===== src/rtl/ae_pkg.sv =====
// Shared definitions for the AE accumulator controller:
// opcodes, AE select encodings and the sequencer state type.
package ae_pkg;

    localparam logic [2:0] OP_LOAD    = 3'b000;
    localparam logic [2:0] OP_ADD     = 3'b001;
    localparam logic [2:0] OP_ADC     = 3'b010;
    localparam logic [2:0] OP_SUB     = 3'b011;
    localparam logic [2:0] OP_INC     = 3'b100;
    localparam logic [2:0] OP_DEC     = 3'b101;
    localparam logic [2:0] OP_CLR     = 3'b110;
    localparam logic [2:0] OP_RPT_ADD = 3'b111;

    localparam logic [1:0] SEL_ADD      = 2'b00;
    localparam logic [1:0] SEL_SUBB     = 2'b01;
    localparam logic [1:0] SEL_XFER_INC = 2'b10;
    localparam logic [1:0] SEL_DEC      = 2'b11;

    typedef enum logic [1:0] {
        ST_IDLE = 2'd0,
        ST_EXEC = 2'd1,
        ST_DONE = 2'd2
    } state_t;

endpackage


===== src/rtl/ae_op_decode.sv =====
// Combinational opcode decoder for the AE sequencer.
// Ports: op, flag_c in; sel, ci, uses_ae, is_repeat out.
module ae_op_decode
    import ae_pkg::*;
(
    input  logic [2:0] op,
    input  logic       flag_c,
    output logic [1:0] sel,
    output logic       ci,
    output logic       uses_ae,
    output logic       is_repeat
);

    always_comb begin
        sel       = SEL_ADD;
        ci        = 1'b0;
        uses_ae   = 1'b1;
        is_repeat = 1'b0;
        case (op)
            OP_LOAD:    uses_ae = 1'b0;
            OP_ADD:     ;
            OP_ADC:     ci = flag_c;
            OP_SUB: begin
                sel = SEL_SUBB;
                ci  = 1'b1;
            end
            OP_INC: begin
                sel = SEL_XFER_INC;
                ci  = 1'b1;
            end
            OP_DEC:     sel = SEL_DEC;
            OP_CLR:     uses_ae = 1'b0;
            OP_RPT_ADD: is_repeat = 1'b1;
            default:    ;
        endcase
    end

endmodule


===== src/rtl/ae_acc_ctrl.sv =====
// Accumulator / micro-op sequencer driving the 4-bit AE.
// Ports: clk, rst_n; cmd_* handshake in; ae_* to/from AE;
// acc, flag_c, flag_z state out; busy, done status out.
module ae_acc_ctrl
    import ae_pkg::*;
#(
    parameter int WIDTH = 4,
    parameter int CNT_W = 4
) (
    input  logic             clk,
    input  logic             rst_n,
    input  logic             cmd_valid,
    output logic             cmd_ready,
    input  logic [2:0]       cmd_op,
    input  logic [WIDTH-1:0] cmd_operand,
    input  logic [CNT_W-1:0] cmd_count,
    output logic [WIDTH-1:0] ae_a,
    output logic [WIDTH-1:0] ae_b,
    output logic             ae_ci,
    output logic [1:0]       ae_sel,
    input  logic [WIDTH-1:0] ae_d,
    input  logic             ae_co,
    output logic [WIDTH-1:0] acc,
    output logic             flag_c,
    output logic             flag_z,
    output logic             busy,
    output logic             done
);

    state_t           state;
    state_t           state_nxt;
    logic [2:0]       op_q;
    logic [CNT_W-1:0] cnt;
    logic             uses_ae_q;
    logic             rpt_q;

    logic [1:0]       dec_sel;
    logic             dec_ci;
    logic             dec_uses_ae;
    logic             dec_repeat;

    logic             accept;
    logic             last_iter;
    logic             wr_en;
    logic [WIDTH-1:0] wr_val;
    logic             wr_c;

    ae_op_decode u_dec (
        .op        (cmd_op),
        .flag_c    (flag_c),
        .sel       (dec_sel),
        .ci        (dec_ci),
        .uses_ae   (dec_uses_ae),
        .is_repeat (dec_repeat)
    );

    assign ae_a      = acc;
    assign cmd_ready = (state == ST_IDLE);
    assign busy      = (state != ST_IDLE);
    assign done      = (state == ST_DONE);
    assign accept    = cmd_valid && cmd_ready;

    // A repeat with count 0 or 1 needs only the current EXEC cycle.
    assign last_iter = !rpt_q || (cnt <= CNT_W'(1));

    always_ff @(posedge clk) begin
        if (!rst_n) state <= ST_IDLE;
        else        state <= state_nxt;
    end

    always_comb begin
        state_nxt = state;
        wr_en     = 1'b0;
        // LOAD takes its value from the operand register; CLR writes 0.
        wr_val    = uses_ae_q ? ae_d :
                    (op_q == OP_LOAD) ? ae_b : '0;
        wr_c      = uses_ae_q ? ae_co : 1'b0;
        case (state)
            ST_IDLE: if (accept) state_nxt = ST_EXEC;
            ST_EXEC: begin
                // A zero-count repeat burns its cycle without a write.
                wr_en = !rpt_q || (cnt != '0);
                if (last_iter) state_nxt = ST_DONE;
            end
            ST_DONE: state_nxt = ST_IDLE;
            default: state_nxt = ST_IDLE;
        endcase
    end

    always_ff @(posedge clk) begin
        if (!rst_n) begin
            acc       <= '0;
            flag_c    <= 1'b0;
            flag_z    <= 1'b0;
            ae_b      <= '0;
            ae_sel    <= 2'b00;
            ae_ci     <= 1'b0;
            op_q      <= OP_LOAD;
            cnt       <= '0;
            uses_ae_q <= 1'b0;
            rpt_q     <= 1'b0;
        end else begin
            if (accept) begin
                op_q      <= cmd_op;
                ae_b      <= cmd_operand;
                cnt       <= cmd_count;
                ae_sel    <= dec_sel;
                ae_ci     <= dec_ci;
                uses_ae_q <= dec_uses_ae;
                rpt_q     <= dec_repeat;
            end
            if (state == ST_EXEC && !last_iter) cnt <= cnt - CNT_W'(1);
            if (wr_en) begin
                acc    <= wr_val;
                flag_c <= wr_c;
                flag_z <= (wr_val == '0);
            end
        end
    end

endmodule


===== config.mk =====
export PLATFORM = ihp-sg13g2
export DESIGN_NAME = ae_acc_ctrl
export DESIGN_NICKNAME = d
export VERILOG_FILES = /design/src/rtl/ae_pkg.sv /design/src/rtl/ae_op_decode.sv /design/src/rtl/ae_acc_ctrl.sv
export SDC_FILE = /design/constraint.sdc
export NUM_CORES = 1
export LEC_CHECK = 0
export BUFFER_PORTS_ARGS = -buffer_cell sg13g2_buf_4
export CORE_MARGIN = 25
export CORE_UTILIZATION = 52
export DETAILED_ROUTE_END_ITERATION = 10
export PLACE_DENSITY_LB_ADDON = 0.12
export SLEW_MARGIN = 20
export SYNTH_ARGS = -nofsm -noshare
export SYNTH_HDL_FRONTEND = slang
export SYNTH_SLANG_ARGS = --single-unit

===== constraint.sdc =====
create_clock -name clk -period 0.85 [get_ports clk]
set_input_delay 0.17 -clock clk [delete_from_list [all_inputs] [get_ports clk]]
set_output_delay 0.17 -clock clk [all_outputs]
set_load 0.05 [all_outputs]

* After elaboration in Yosys (flattened, before gate mapping) *
Index checks and enable logic that the tools add are counted.

storage, ports and cells
  bits in registers = 24
  latch bits = 0
  memory bits (writable) = 0
  ROM bits = 0
  output and inout port bits = 20
  memories = 0

operators by class
  $add $sub $neg = 1
  $mul = 0
  div/mod/pow operators = 0
  magnitude comparators = 1
  equality and inequality tests = 10
  shifts and indexed selects = 0
  multiplexer cells = 13
  bitwise logic cells = 0
  reduce and logical (&&, ||, !) cells = 16

operators by type and width
  operator                                                                  count
  4-bit two-way mux                                                         4
  3-bit equality test (second input constant)                               4
  3-bit by 2-bit equality test with 1-bit output (second input constant)    2
  3-bit logical NOT                                                         2
  2-bit case mux with 3 select lines                                        1
  4-bit by 1-bit <= comparator with 1-bit output (second input constant)    1
  4-bit logical NOT                                                         1
  1-bit two-way mux                                                         4
  2-bit two-way mux                                                         2
  2-bit case mux with 2 select lines                                        1
  2-bit nonzero test                                                        2
  4-bit nonzero test                                                        1
  2-bit OR reduction                                                        2
  4-bit by 1-bit subtractor with 4-bit output (second input constant)       1
  2-bit by 1-bit equality test with 1-bit output (second input constant)    1
  2-bit equality test (second input constant)                               1
  1-bit logical AND                                                         2
  1-bit logical NOT                                                         2
  2-bit logical NOT                                                         1
  1-bit logical OR                                                          2
  2-bit by 1-bit inequality test with 1-bit output (second input constant)  1
  2-bit inequality test (second input constant)                             1
  1-bit case mux with 2 select lines                                        1
  2-bit AND reduction                                                       1

* Logic depth before layout (Yosys ltp) *
Gate-level depths: netlist of the first run.

  depth after elaboration = 5
  gate-level depth with buffers = 6
  depth with buffers taken out = 4

* Modules after synthesis *
From an unflattened synthesis of the first run, not the netlist that was laid out.

unflattened totals
  cell total of the unflattened synthesis = 145
  area total of the unflattened synthesis = 2320.4 µm²

modules (own cells, without submodules)
  module        times used  cells each  area each (µm²)  seq. area each (µm²)
  ae_acc_ctrl   1           137         2229.7           1175.7
  ae_op_decode  1           8           90.7             0.0

* Least setup slack after synthesis of the first run *
Ideal clock, no wire load.

  path kind = reg-to-reg
  start point = register state[0]
  end point = register rpt_q
  library setup time = 124 ps
  data arrival time = 831 ps
  slack = -105 ps
  cell stages (with the launch flop) = 6
  buffers on the path = 1
  period minus slack after synthesis = 955 ps
  cells stage by stage = dfrbpq_1 > nor2_2 > and2_1 > buf_8 > nand4_1 > a21oi_1

between the ends
  word-level cells in the longest chain between the ends = 2

ends and longest elaborated chain
  element                 RTL line            source
  from (decl)             ae_acc_ctrl.sv:30   state_t state;
  from (signal assigned)  ae_acc_ctrl.sv:68   else state <= state_nxt;
  2-bit logical NOT       ae_acc_ctrl.sv:58   assign cmd_ready = (state == ST_IDLE);
  via cmd_ready           ae_acc_ctrl.sv:13   output logic cmd_ready,
  1-bit logical AND       ae_acc_ctrl.sv:61   assign accept = cmd_valid && cmd_ready;
  to (signal assigned)    ae_acc_ctrl.sv:110  rpt_q <= dec_repeat;
  to (decl)               ae_acc_ctrl.sv:35   logic rpt_q;

The timed path passes the listed nets, and every way through them passes these cells.
A chain may end at the register's enable or synchronous reset.

* Worst setup path in the final report of the first run *
  start point = register cnt[3]
  end point = register cnt[3]

between the ends
  word-level cells in the longest chain between the ends = 5

ends and longest elaborated chain
  element                                                         RTL line            source
  from (decl)                                                     ae_acc_ctrl.sv:33   logic [CNT_W-1:0] cnt;
  from (signal assigned)                                          ae_acc_ctrl.sv:106  cnt <= cmd_count;
  from (signal assigned)                                          ae_acc_ctrl.sv:112  if (state == ST_EXEC && !last_iter) cnt <= cnt - CNT_W'(1);
  4-bit by 1-bit <= comparator with 1-bit output                  ae_acc_ctrl.sv:64   assign last_iter = !rpt_q || (cnt <= CNT_W'(1));
  1-bit logical OR                                                ae_acc_ctrl.sv:64
  1-bit logical NOT                                               ae_acc_ctrl.sv:112
  1-bit logical AND                                               ae_acc_ctrl.sv:112
  4-bit two-way mux / 2-bit nonzero test (equally long branches)  n/a

Parallel ways exist; a longest one is shown, timed or not.

==> results of run 1 <==
[placed cells by master (no fill, tap or decap), types with 3 or more instances in the layout]
cell type,synthesis,routed
nand2_1,19,11
nor2b_1,4,4
buf_1,6,14
dfrbpq_1,24,20
nand2_2,1,9
o21ai_1,7,7
a21oi_2,1,3
nor3_2,1,3
buf_2,0,9
tiehi,1,24
nand2b_1,3,3
inv_1,4,3
dfrbpq_2,0,4
buf_8,3,5
a22oi_1,6,6
buf_4,1,36
nand4_1,6,6
or2_1,4,4
nand3_1,7,7
a21oi_1,21,19
[logic make-up after synthesis]
group / after synthesis / share of synthesized area [%]
XOR/XNOR: 1 / 0.657
flip-flops: 24 / 53.2
AO/OA/AOI/OAI: 35 / 15.1
buffers and inverters: 14 / 6.82
AND/OR/NAND/NOR: 57 / 23.9
other: 1 / 0.328
[through the flow]
step	setup slack (ps)	area [sq um]	hold slack [ps]	total power, mW	cells
floorplan	-90.2	2450	269	1.93	155
global placement	26.8	2990	290	2.08	198
detailed placement	-24.9	2990	294	2.09	198
CTS	-28.2	3090	123	2.48	207
global route	-94.6	3200	110	2.61	210
finish	-45.3	3200	131	2.51	210
[final cells by class]
| class | count | area [sq um] | share of cell area (%) |
|---|---|---|---|
| sequential | 24 | 1180 | 37.0 |
| multi-input combinational | 93 | 936 | 29.3 |
| timing repair buffer | 57 | 802 | 25.1 |
| tie | 24 | 174 | 5.45 |
| clock buffer | 8 | 67.1 | 2.10 |
| inverter | 4 | 34.5 | 1.08 |
[worst max-delay path by stage]
stage | endpoint | slack, ps | depth (start not counted)
6_report | cnt[3] | -50 | 4
2_1_floorplan | uses_ae_q | -90 | 6
3_5_place_dp | cnt[0] | -20 | 4
3_3_place_gp | uses_ae_q | 30 | 5
5_1_grt | cnt[3] | -90 | 4
4_1_cts | cmd_ready | -30 | 3
[registers in the layout, summed over array words and instances, names as in the netlist]
register,cells
acc,4
ae_b,4
ae_ci,1
ae_sel,2
cnt,4
flag_c,1
flag_z,1
op_q,3
rpt_q,1
state,2
uses_ae_q,1
[power by group through the flow]
stage | Clock (mW) | Sequential [mW] | Combinational, mW
6_report | 0.399 | 1.63 | 0.483
5_1_grt | 0.457 | 1.63 | 0.517
4_1_cts | 0.406 | 1.63 | 0.443
3_5_place_dp | 0 | 1.66 | 0.430
3_3_place_gp | 0 | 1.66 | 0.419
2_1_floorplan | 0 | 1.71 | 0.218
[worst reg2reg max path: cells and delay by family (launching register included)]
kind             cells  stage delay, ps
AND/OR/NAND/NOR      4             550
flip-flops           1             230
[routing by layer]
layer   GRT usage [%]  vias to the layer above  part of all wire, %
Metal1              -                      612                    -
Metal2           14.0                      542                   55
Metal3           7.96                       69                   39
Metal4          0.367                        0                  5.9
Metal5              0                        -                    0
[what timing repair did]
item                                    in CTS  in global routing
resized for setup                            8                  9
setup buffers                                1                  3
endpoints found under the setup margin      12                 22
pin swaps                                    4                  6
==> metrics.txt, run 1 <==
Hold Crit Depth=3; WL/cell=24.5 microns; cell count after synthesis=around 130; failing checks=negative setup slack; vias in the first global route=about 1200; Port Buffers=38; Pre-antenna DRT Iters=4; nets@finish=between 200 and 250; Post-synth top cells=24 x dfrbpq_1, 21 x a21oi_1, 19 x nand2_1; count leader, synth=dfrbpq_1; Die Wd=115 microns; gpl congestion=0.484; Yosys top cell area share=between 50% and 60%; Syn Area/Cell=approximately 17 sq um; count of final setup violators=13; RSZ-0062 raised after global routing=true; final core occ=between 80 and 90%; area delta synth->final=44.7%; Hold Vio Cnt, Final=0; CP startpoint=cnt[3]; Row Count=16; tap cells=0; Tcrit/Tclk final=105%; total grt overflow=0; Sw Share=a little over a fifth; setup TNS=-260 ps; critical path startpoint category=flop; clk_skew=3.10 ps; largest cells by area after synthesis=dfrbpq_1 53%, a21oi_1 8.6%, nand2_1 6.2%, buf_8 3.2%, nand4_1 3.0%; synth unique cells=26; post-route setup slack=-45.3 ps; DR vias/cell=just under 6; Seq/Total Area, Yosys=53.2%; ANT nets after route=0; share of cells above drive strength 1=35.7%; Synth area leader=dfrbpq_1; FF-to-FF path depth=4; Leak=roughly 71 nW; combinational share of power=19.2%; worst-path cell with the longest stage delay=dfrbpq_1; root buffer cell=buf_2; Core ar.=a little under 4000 sq um; clk sinks=24; largest net degree at the start of global routing=9; P_sw=~0.55 mW; Starting Density=approximately 57%; cells along the critical path=nor3_2 > or2_1 > nand4_1 > nand3_1; slew margin rel.=between 90% and 100%; Worst Tran Pin Value=approximately 220 ps; Max clock buf depth=2; TritonCTS Buffers=5; wl on Metal2=~2.8 mm; Yosys reg bits=24; CP peak stage delay=230 ps; Worst-path clk slew=70 ps; synth warn=1; fillers=roughly 160; Top delay family on crit path=simple AND/OR/NAND/NOR gates; pwr dens=787 nW/um^2; Hold Crit Class=in2reg; initial antenna violation count=0; IR drop worst, VDD=9150 uV; Metal4 wire len=between 300 and 400 microns; Clk network pwr share=15.9%; dpl hpwl=4.03 mm; dominant synthesized flop cell=dfrbpq_1; H-tree levels=2; reg2reg setup slack=-50 ps; Hold Path Sink=ae_b[2]; Max-cap violations=0; # DRC=0; max-fanout violation count=0; crit path max fanout=4; hold_buf cts=0; Crit. End Element=flop; Sequential Power Share=approximately two thirds; Worst Hold Launch=cmd_operand[2]; Tot GR Track Use=under 10%; fin crit period=slightly below 900 ps; TritonCTS clock tree=done; run status=finished with violations; Final Max Tran Viols=0; die outline height=approximately 120 microns; Int Power=just under 2 mW; FMAX=~1.1 GHz; Antenna Cells=0; Routed WL=between 5 and 6 mm; DR vias=roughly 1200; buffers and inverters on the worst path=0; Metal3 WL=2.01 mm; first-pass GRT wire length=7.62 mm; Crit path arrival time=just under 1000 ps; detailed router's first-iteration violation count=about 160; I/O pin cnt=39; WP data required=a little over 900 ps; reg2reg start=cnt[3]; WS Path Type=reg2reg; clock latency on the worst-skew pair=roughly 200 ps; full die area=~13000 sq um; R2R Path End=cnt[3]; mapped cell area=around 2200 sq um
Power figures use the tool's default switching activity.
==> run 2, diff against run 1 <==
--- a/config.mk
+++ b/config.mk
@@ -5,10 +5,11 @@
 export SDC_FILE = /design/constraint.sdc
 export NUM_CORES = 1
 export LEC_CHECK = 0
-export BUFFER_PORTS_ARGS = -buffer_cell sg13g2_buf_4
+export ABC_AREA = 1
 export CORE_MARGIN = 25
-export CORE_UTILIZATION = 52
+export CORE_UTILIZATION = 56
 export DETAILED_ROUTE_END_ITERATION = 10
+export DONT_BUFFER_PORTS = 1
 export PLACE_DENSITY_LB_ADDON = 0.12
 export SLEW_MARGIN = 20
 export SYNTH_ARGS = -nofsm -noshare
==> run 2 against run 1 <==
The run still ends with negative setup slack unresolved. Core utilization decreased by 6.4 points. Via count decreased by 7.4%. Design area decreased by 11%. Global-route usage decreased by 0.21 points. Combinational power decreased by 14%. Worst hold slack got worse by 91 ps. Register-to-register slack got worse by 20 ps. Critical endpoint is now uses_ae_q.
==> metrics.txt, run 2 <==
Antenna Cells=0; crit path max fanout=5; worst-path cell with the longest stage delay=dfrbpq_2; initial antenna violation count=0; buffers and inverters on the worst path=2; combinational share of power=around 17%; CP peak stage delay=between 200 and 250 ps; Worst Tran Pin Value=approximately 230 ps; clock latency on the worst-skew pair=~210 ps; RSZ-0062 raised after global routing=true; slew margin rel.=between 90% and 100%; WS Path Type=reg2reg; nets@finish=~240; Port Buffers=0; FMAX=around 1.1 GHz; Top delay family on crit path=simple AND/OR/NAND/NOR gates; dpl ws=-29.6 ps; Leak=around 73 nW; Sequential Power Share=66.9%; synth warn=1; Post-synth top cells=25 x inv_1, 24 x a21oi_1, 24 x dfrbpq_1; largest net degree at the start of global routing=13; area delta synth->final=27.4%; root buffer cell=buf_2; Die Wd=roughly 110 microns; H-tree levels=2; I/O pin cnt=39; gpl congestion=0.529; cells along the critical path=nor2_2 > nand2_2 > buf_8 > nor2_2 > buf_2 > a21oi_2 > a21oi_1; hold_buf cts=0; Final Cell Area=between 2000 and 3000 sq um; synth unique cells=20; hold_ws=between 40 and 50 ps; Tcrit/Tclk final=108%; Routed WL=approximately 4.7 mm; Crit. End Element=flop; Clk network pwr share=between 15 and 20%; cell count after synthesis=about 160; TritonCTS Buffers=5; ANT nets after route=0; fin crit period=a little over 900 ps; # DRC=0; largest cells by area after synthesis=dfrbpq_1 52%, a21oi_1 9.7%, o21ai_1 6.9%, nand2_1 6.5%, inv_1 6.1%; dominant synthesized flop cell=dfrbpq_1; Hold Crit Class=in2reg; TritonCTS clock tree=done; Max clock buf depth=2; pwr dens=about 860 nW/um^2; Starting Density=59.5%; Sw Share=a little under a quarter; tap cells=0; count leader, synth=inv_1; reg2reg start=state[1]; max-fanout violation count=0; Row Count=16; WL/cell=21.5 microns; Core ar.=roughly 3800 sq um; vias in the first global route=roughly 1100; WP data required=940 ps; Syn Area/Cell=around 14 sq um; mapped cell area=around 2200 sq um; Pre-antenna DRT Iters=4; full die area=roughly 13000 sq um; fillers=~170; count of final setup violators=14; DR vias=~1100; die outline height=between 100 and 150 microns; clk_skew=around 5.0 ps; share of cells above drive strength 1=around a fifth; Worst Hold Launch=rst_n; Largest regs=acc x4, ae_b x4, cnt x4; Max-cap violations=0; Final Max Tran Viols=0; failing checks=negative setup slack; commonest cells after routing, fill and taps aside=25 x buf_1, 24 x tiehi, 21 x inv_1; detailed router's first-iteration violation count=56; most common cell after layout, fill and taps aside=buf_1; run status=finished with violations; total power=between 2 and 2.5 mW; DR vias/cell=between 5 and 6; Yosys reg bits=24; Crit path arrival time=just over 1000 ps; Int Power=around 1.9 mW; Tot GR Track Use=5.18%; Synth area leader=dfrbpq_1; CP dominant cell by count=nor2_2; final core occ=around three quarters; critical path startpoint category=flop; Hold Vio Cnt, Final=0; dpl hpwl=about 3.6 mm; CP startpoint=state[1]; DP Area=2570 sq um; IR drop worst, VDD=6380 uV; Seq/Total Area, Yosys=between 50% and 60%; total grt overflow=0; post-route setup slack=-69.4 ps; P_sw=around 0.55 mW; Worst-path clk slew=70 ps; clk sinks=24; Yosys top cell area share=between 50% and 60%; first-pass GRT wire length=roughly 7 mm
==> run 2: cell count changes in the layout (fill, tap and decap cells not counted), sizes merged, moves of 6 or more <==
| cell | delta |
|---|---|
| inv | +21 |
| buf | -18 |
| nor2 | +15 |
| o21ai | +10 |
| nand4 | -6 |
==> run 2: area by class of cell <==
class	instances	area, sq um	area share, %
tie cells	24	174	6.09
repair buffers	39	405	14.1
inverters	25	143	5.01
flip-flops and latches	24	1180	41.4
multi-input cells	97	887	31.0
clock buffers	8	67.1	2.35
==> run 2: path summary, 6_finish.rpt <==
| kind | end | slack [ps] | cells past startpoint |
|---|---|---|---|
| max reg2reg | uses_ae_q | -70 | 7 |
| min reg2reg | ae_sel[1] | 300 | 2 |
| min | ae_b[2] | 40 | 2 |
| max | uses_ae_q | -70 | 7 |
==> run 2: worst register-to-register path, delay by kind of cell (launching register included) <==
kind	cells	stage delay, ps
simple gates	3	290
buf+inv	2	200
compound gates	2	90
flops	1	220
==> run 2: stage by stage <==
| stage | setup TNS (ps) | instances |
|---|---|---|
| after global placement | 0 | 198 |
| after floorplan | -1000 | 179 |
| final | -451 | 217 |
| after global routing | -1670 | 217 |
| after CTS | -30.6 | 207 |
| after detailed placement | -63.2 | 198 |
==> run 2: cell families (layout without fill, tap and decap cells) <==
family                    Yosys count  count (layout)  synth area share, %
and+or+nand+nor                    52              52                 18.8
other                               1              24                0.323
DFF                                24              24                 52.4
AOI/OAI and AO/OA                  44              44                 18.2
buffers and inverters              34              72                 9.70
xor gates and xnor gates            1               1                0.647
==> run 2: power groups by stage <==
| stage | Clock (mW) | Sequential [mW] | Combinational (mW) |
|---|---|---|---|
| after floorplan | 0 | 1.74 | 0.208 |
| after global placement | 0 | 1.67 | 0.345 |
| after detailed placement | 0 | 1.67 | 0.354 |
| after CTS | 0.410 | 1.64 | 0.360 |
| after global routing | 0.458 | 1.65 | 0.455 |
| final | 0.399 | 1.64 | 0.416 |
==> run 2: repair_timing <==
action                     CTS  global route
setup buffers                1            10
pin swaps                    1            10
resized for setup            8            23
setup endpoints to repair    6            30
==> run 2: layer usage <==
layer / GRT usage [%] / vias to the layer above / share of wire [%] / routed length [microns]
Metal3: 7.88 / 23 / 42 / 1980
Metal1: - / 612 / - / -
Metal4: 0.0378 / 0 / 1.9 / 89
Metal2: 13.5 / 498 / 56 / 2600
Metal5: 0 / - / 0 / 0
==> run 3, diff against run 2 <==
--- a/config.mk
+++ b/config.mk
@@ -11,6 +11,7 @@
 export DETAILED_ROUTE_END_ITERATION = 10
 export DONT_BUFFER_PORTS = 1
 export PLACE_DENSITY_LB_ADDON = 0.12
+export SETUP_SLACK_MARGIN = 0.5
 export SLEW_MARGIN = 20
 export SYNTH_ARGS = -nofsm -noshare
 export SYNTH_HDL_FRONTEND = slang
==> run 3 against run 2 <==
The flow still finishes with violations (negative setup slack). Power grew 5.0%. Wire length up 17%. Combinational power rose by 16%. Worst hold slack improved by 8.3 ps. Non-clock buffer count increased by 4.
==> metrics.txt, run 3 (synthesized netlist as in run 2, its figures left out) <==
run status=finished with violations; failing checks=negative setup slack; nets@finish=approximately 240; worst-path cell with the longest stage delay=dfrbpq_2; die outline height=113 microns; Worst Hold Launch=rst_n; hold_buf cts=0; count of final setup violators=16; critical path startpoint category=flop; Core ar.=3770 sq um; TritonCTS Buffers=5; TritonCTS clock tree=done; crit path max fanout=5; Sequential Power Share=between 60% and 70%; tap cells=0; combinational share of power=between 10% and 20%; Hold Crit Depth=2; H-tree levels=2; hold_ws=roughly 48 ps; total grt overflow=0; Port Buffers=0; Hold Crit Class=in2reg; Leak=between 60 and 70 nW; FF-to-FF path depth=7; Non-Filler Instances=221; clk sinks=24; Max-cap violations=0; placed insts=roughly 190; # DRC=0; slew margin rel.=between 90% and 100%; fillers=between 100 and 150; Hold Path Sink=op_q[2]; Largest regs=acc x4, ae_b x4, cnt x4; reg2reg setup slack=-60 ps; CP peak stage delay=between 200 and 250 ps; root buffer cell=buf_2; post-route setup slack=-56.9 ps; Tot GR Track Use=5.94%; Max clock buf depth=2; reg2reg start=state[0]; pwr dens=823 nW/um^2; share of cells above drive strength 1=between 30% and 40%; Hold Vio Cnt, Final=0; ANT nets after route=0; WP data required=~930 ps; fin crit period=roughly 910 ps; Die Wd=~110 microns; Worst Tran Pin Value=around 180 ps; Pre-antenna DRT Iters=4; Antenna Cells=0; Int Power=around 2.0 mW; max-fanout violation count=0; Crit path arrival time=about 990 ps; Top delay family on crit path=simple AND/OR/NAND/NOR gates; Worst-path clk slew=about 80 ps; clk_skew=between 10 and 15 ps; Clk network pwr share=between 10% and 20%; area delta synth->final=39.9%; initial antenna violation count=0; Sw Share=23.0%; buffers and inverters on the worst path=2; Row Count=16; gpl congestion=0.533; largest net degree at the start of global routing=13; WL/cell=roughly 25 microns; RSZ-0062 raised after global routing=true; vias in the first global route=1171; IR drop worst, VDD=6330 uV; Crit. End Element=flop; Routed WL=5.46 mm; R2R Path End=uses_ae_q; detailed router's first-iteration violation count=82; FMAX=~1.1 GHz; full die area=between 10000 and 15000 sq um; clock latency on the worst-skew pair=around 200 ps; P_sw=0.595 mW; dpl hpwl=~3.6 mm; WS Path Type=reg2reg; first-pass GRT wire length=8.00 mm; Starting Density=between 50% and 60%; DR vias=around 1200; Tcrit/Tclk final=107%; Final Max Tran Viols=0; most common cell after layout, fill and taps aside=buf_1; cells along the critical path=nor2_2 > nand2_2 > buf_8 > nor2_2 > buf_1 > a21oi_1 > a21oi_1; DR vias/cell=around 5.5; I/O pin cnt=39; commonest cells after routing, fill and taps aside=25 x buf_1, 24 x tiehi, 22 x a21oi_1, 20 x inv_1, 20 x dfrbpq_2
-- run 3: what timing repair did --
item / 4_1_cts / 5_1_grt
setup endpoints to repair: 44 / 44
setup buffers: 14 / 8
pin swaps: 3 / 8
gates resized for setup: 36 / 14
-- run 3: power by group through the flow --
stage                     Clock, mW  Sequential, mW  Combinational (mW)
final                         0.407            1.69               0.484
after global placement            0            1.71               0.321
after floorplan                   0            1.76               0.232
after detailed placement          0            1.71               0.331
after CTS                     0.406            1.69               0.444
after global routing          0.457            1.69               0.525
-- run 3: how the worst max path moves through the flow --
stage	cells past startpoint	from	slack (ps)	end
2_1_floorplan	6	state[1]	-100	rpt_q
3_3_place_gp	7	cnt[1]	20	cnt[2]
3_5_place_dp	6	state[1]	-20	rpt_q
4_1_cts	6	state[0]	-40	rpt_q
5_1_grt	7	state[0]	-140	op_q[0]
6_report	7	state[0]	-60	uses_ae_q
-- run 3: worst reg2reg max path, delay by kind of cell, from the launching register on --
kind                   cells  stage delay [ps]
AOI/OAI and AO/OA          2              110
buffers and inverters      2              190
and+or+nand+nor            3              270
DFF                        1              210
-- run 3: area by class of cell --
type	count	area, sq um	area share (%)
Sequential cell	24	1210	38.6
Tie cell	24	174	5.55
Timing Repair Buffer	43	628	20.0
Clock buffer	8	67.1	2.14
Multi-Input combinational cell	97	909	29.0
Inverter	25	149	4.74
-- run 3: stage by stage --
step	cell area, sq um	total power, mW	utilization (%)	setup slack, ps	setup TNS (ps)
2_1_floorplan	2530	1.99	-	-95.4	-977
4_1_cts	3030	2.54	80.3	-38.4	-192
5_1_grt	3140	2.68	83.2	-138	-1840
3_5_place_dp	2580	2.04	68.4	-22.1	-26.3
6_report	3140	2.58	83.2	-56.9	-415
3_3_place_gp	2580	2.03	68.4	16.6	0
-- run 3: layer usage --
metal   wire length [microns]  part of all wire [%]  vias up  track usage, %
Metal1                      -                     -      619               -
Metal5                      0                     0        -               0
Metal4                    405                   7.4        0           0.642
Metal2                   2810                    51      555            15.3
Metal3                   2250                    41       46            8.68
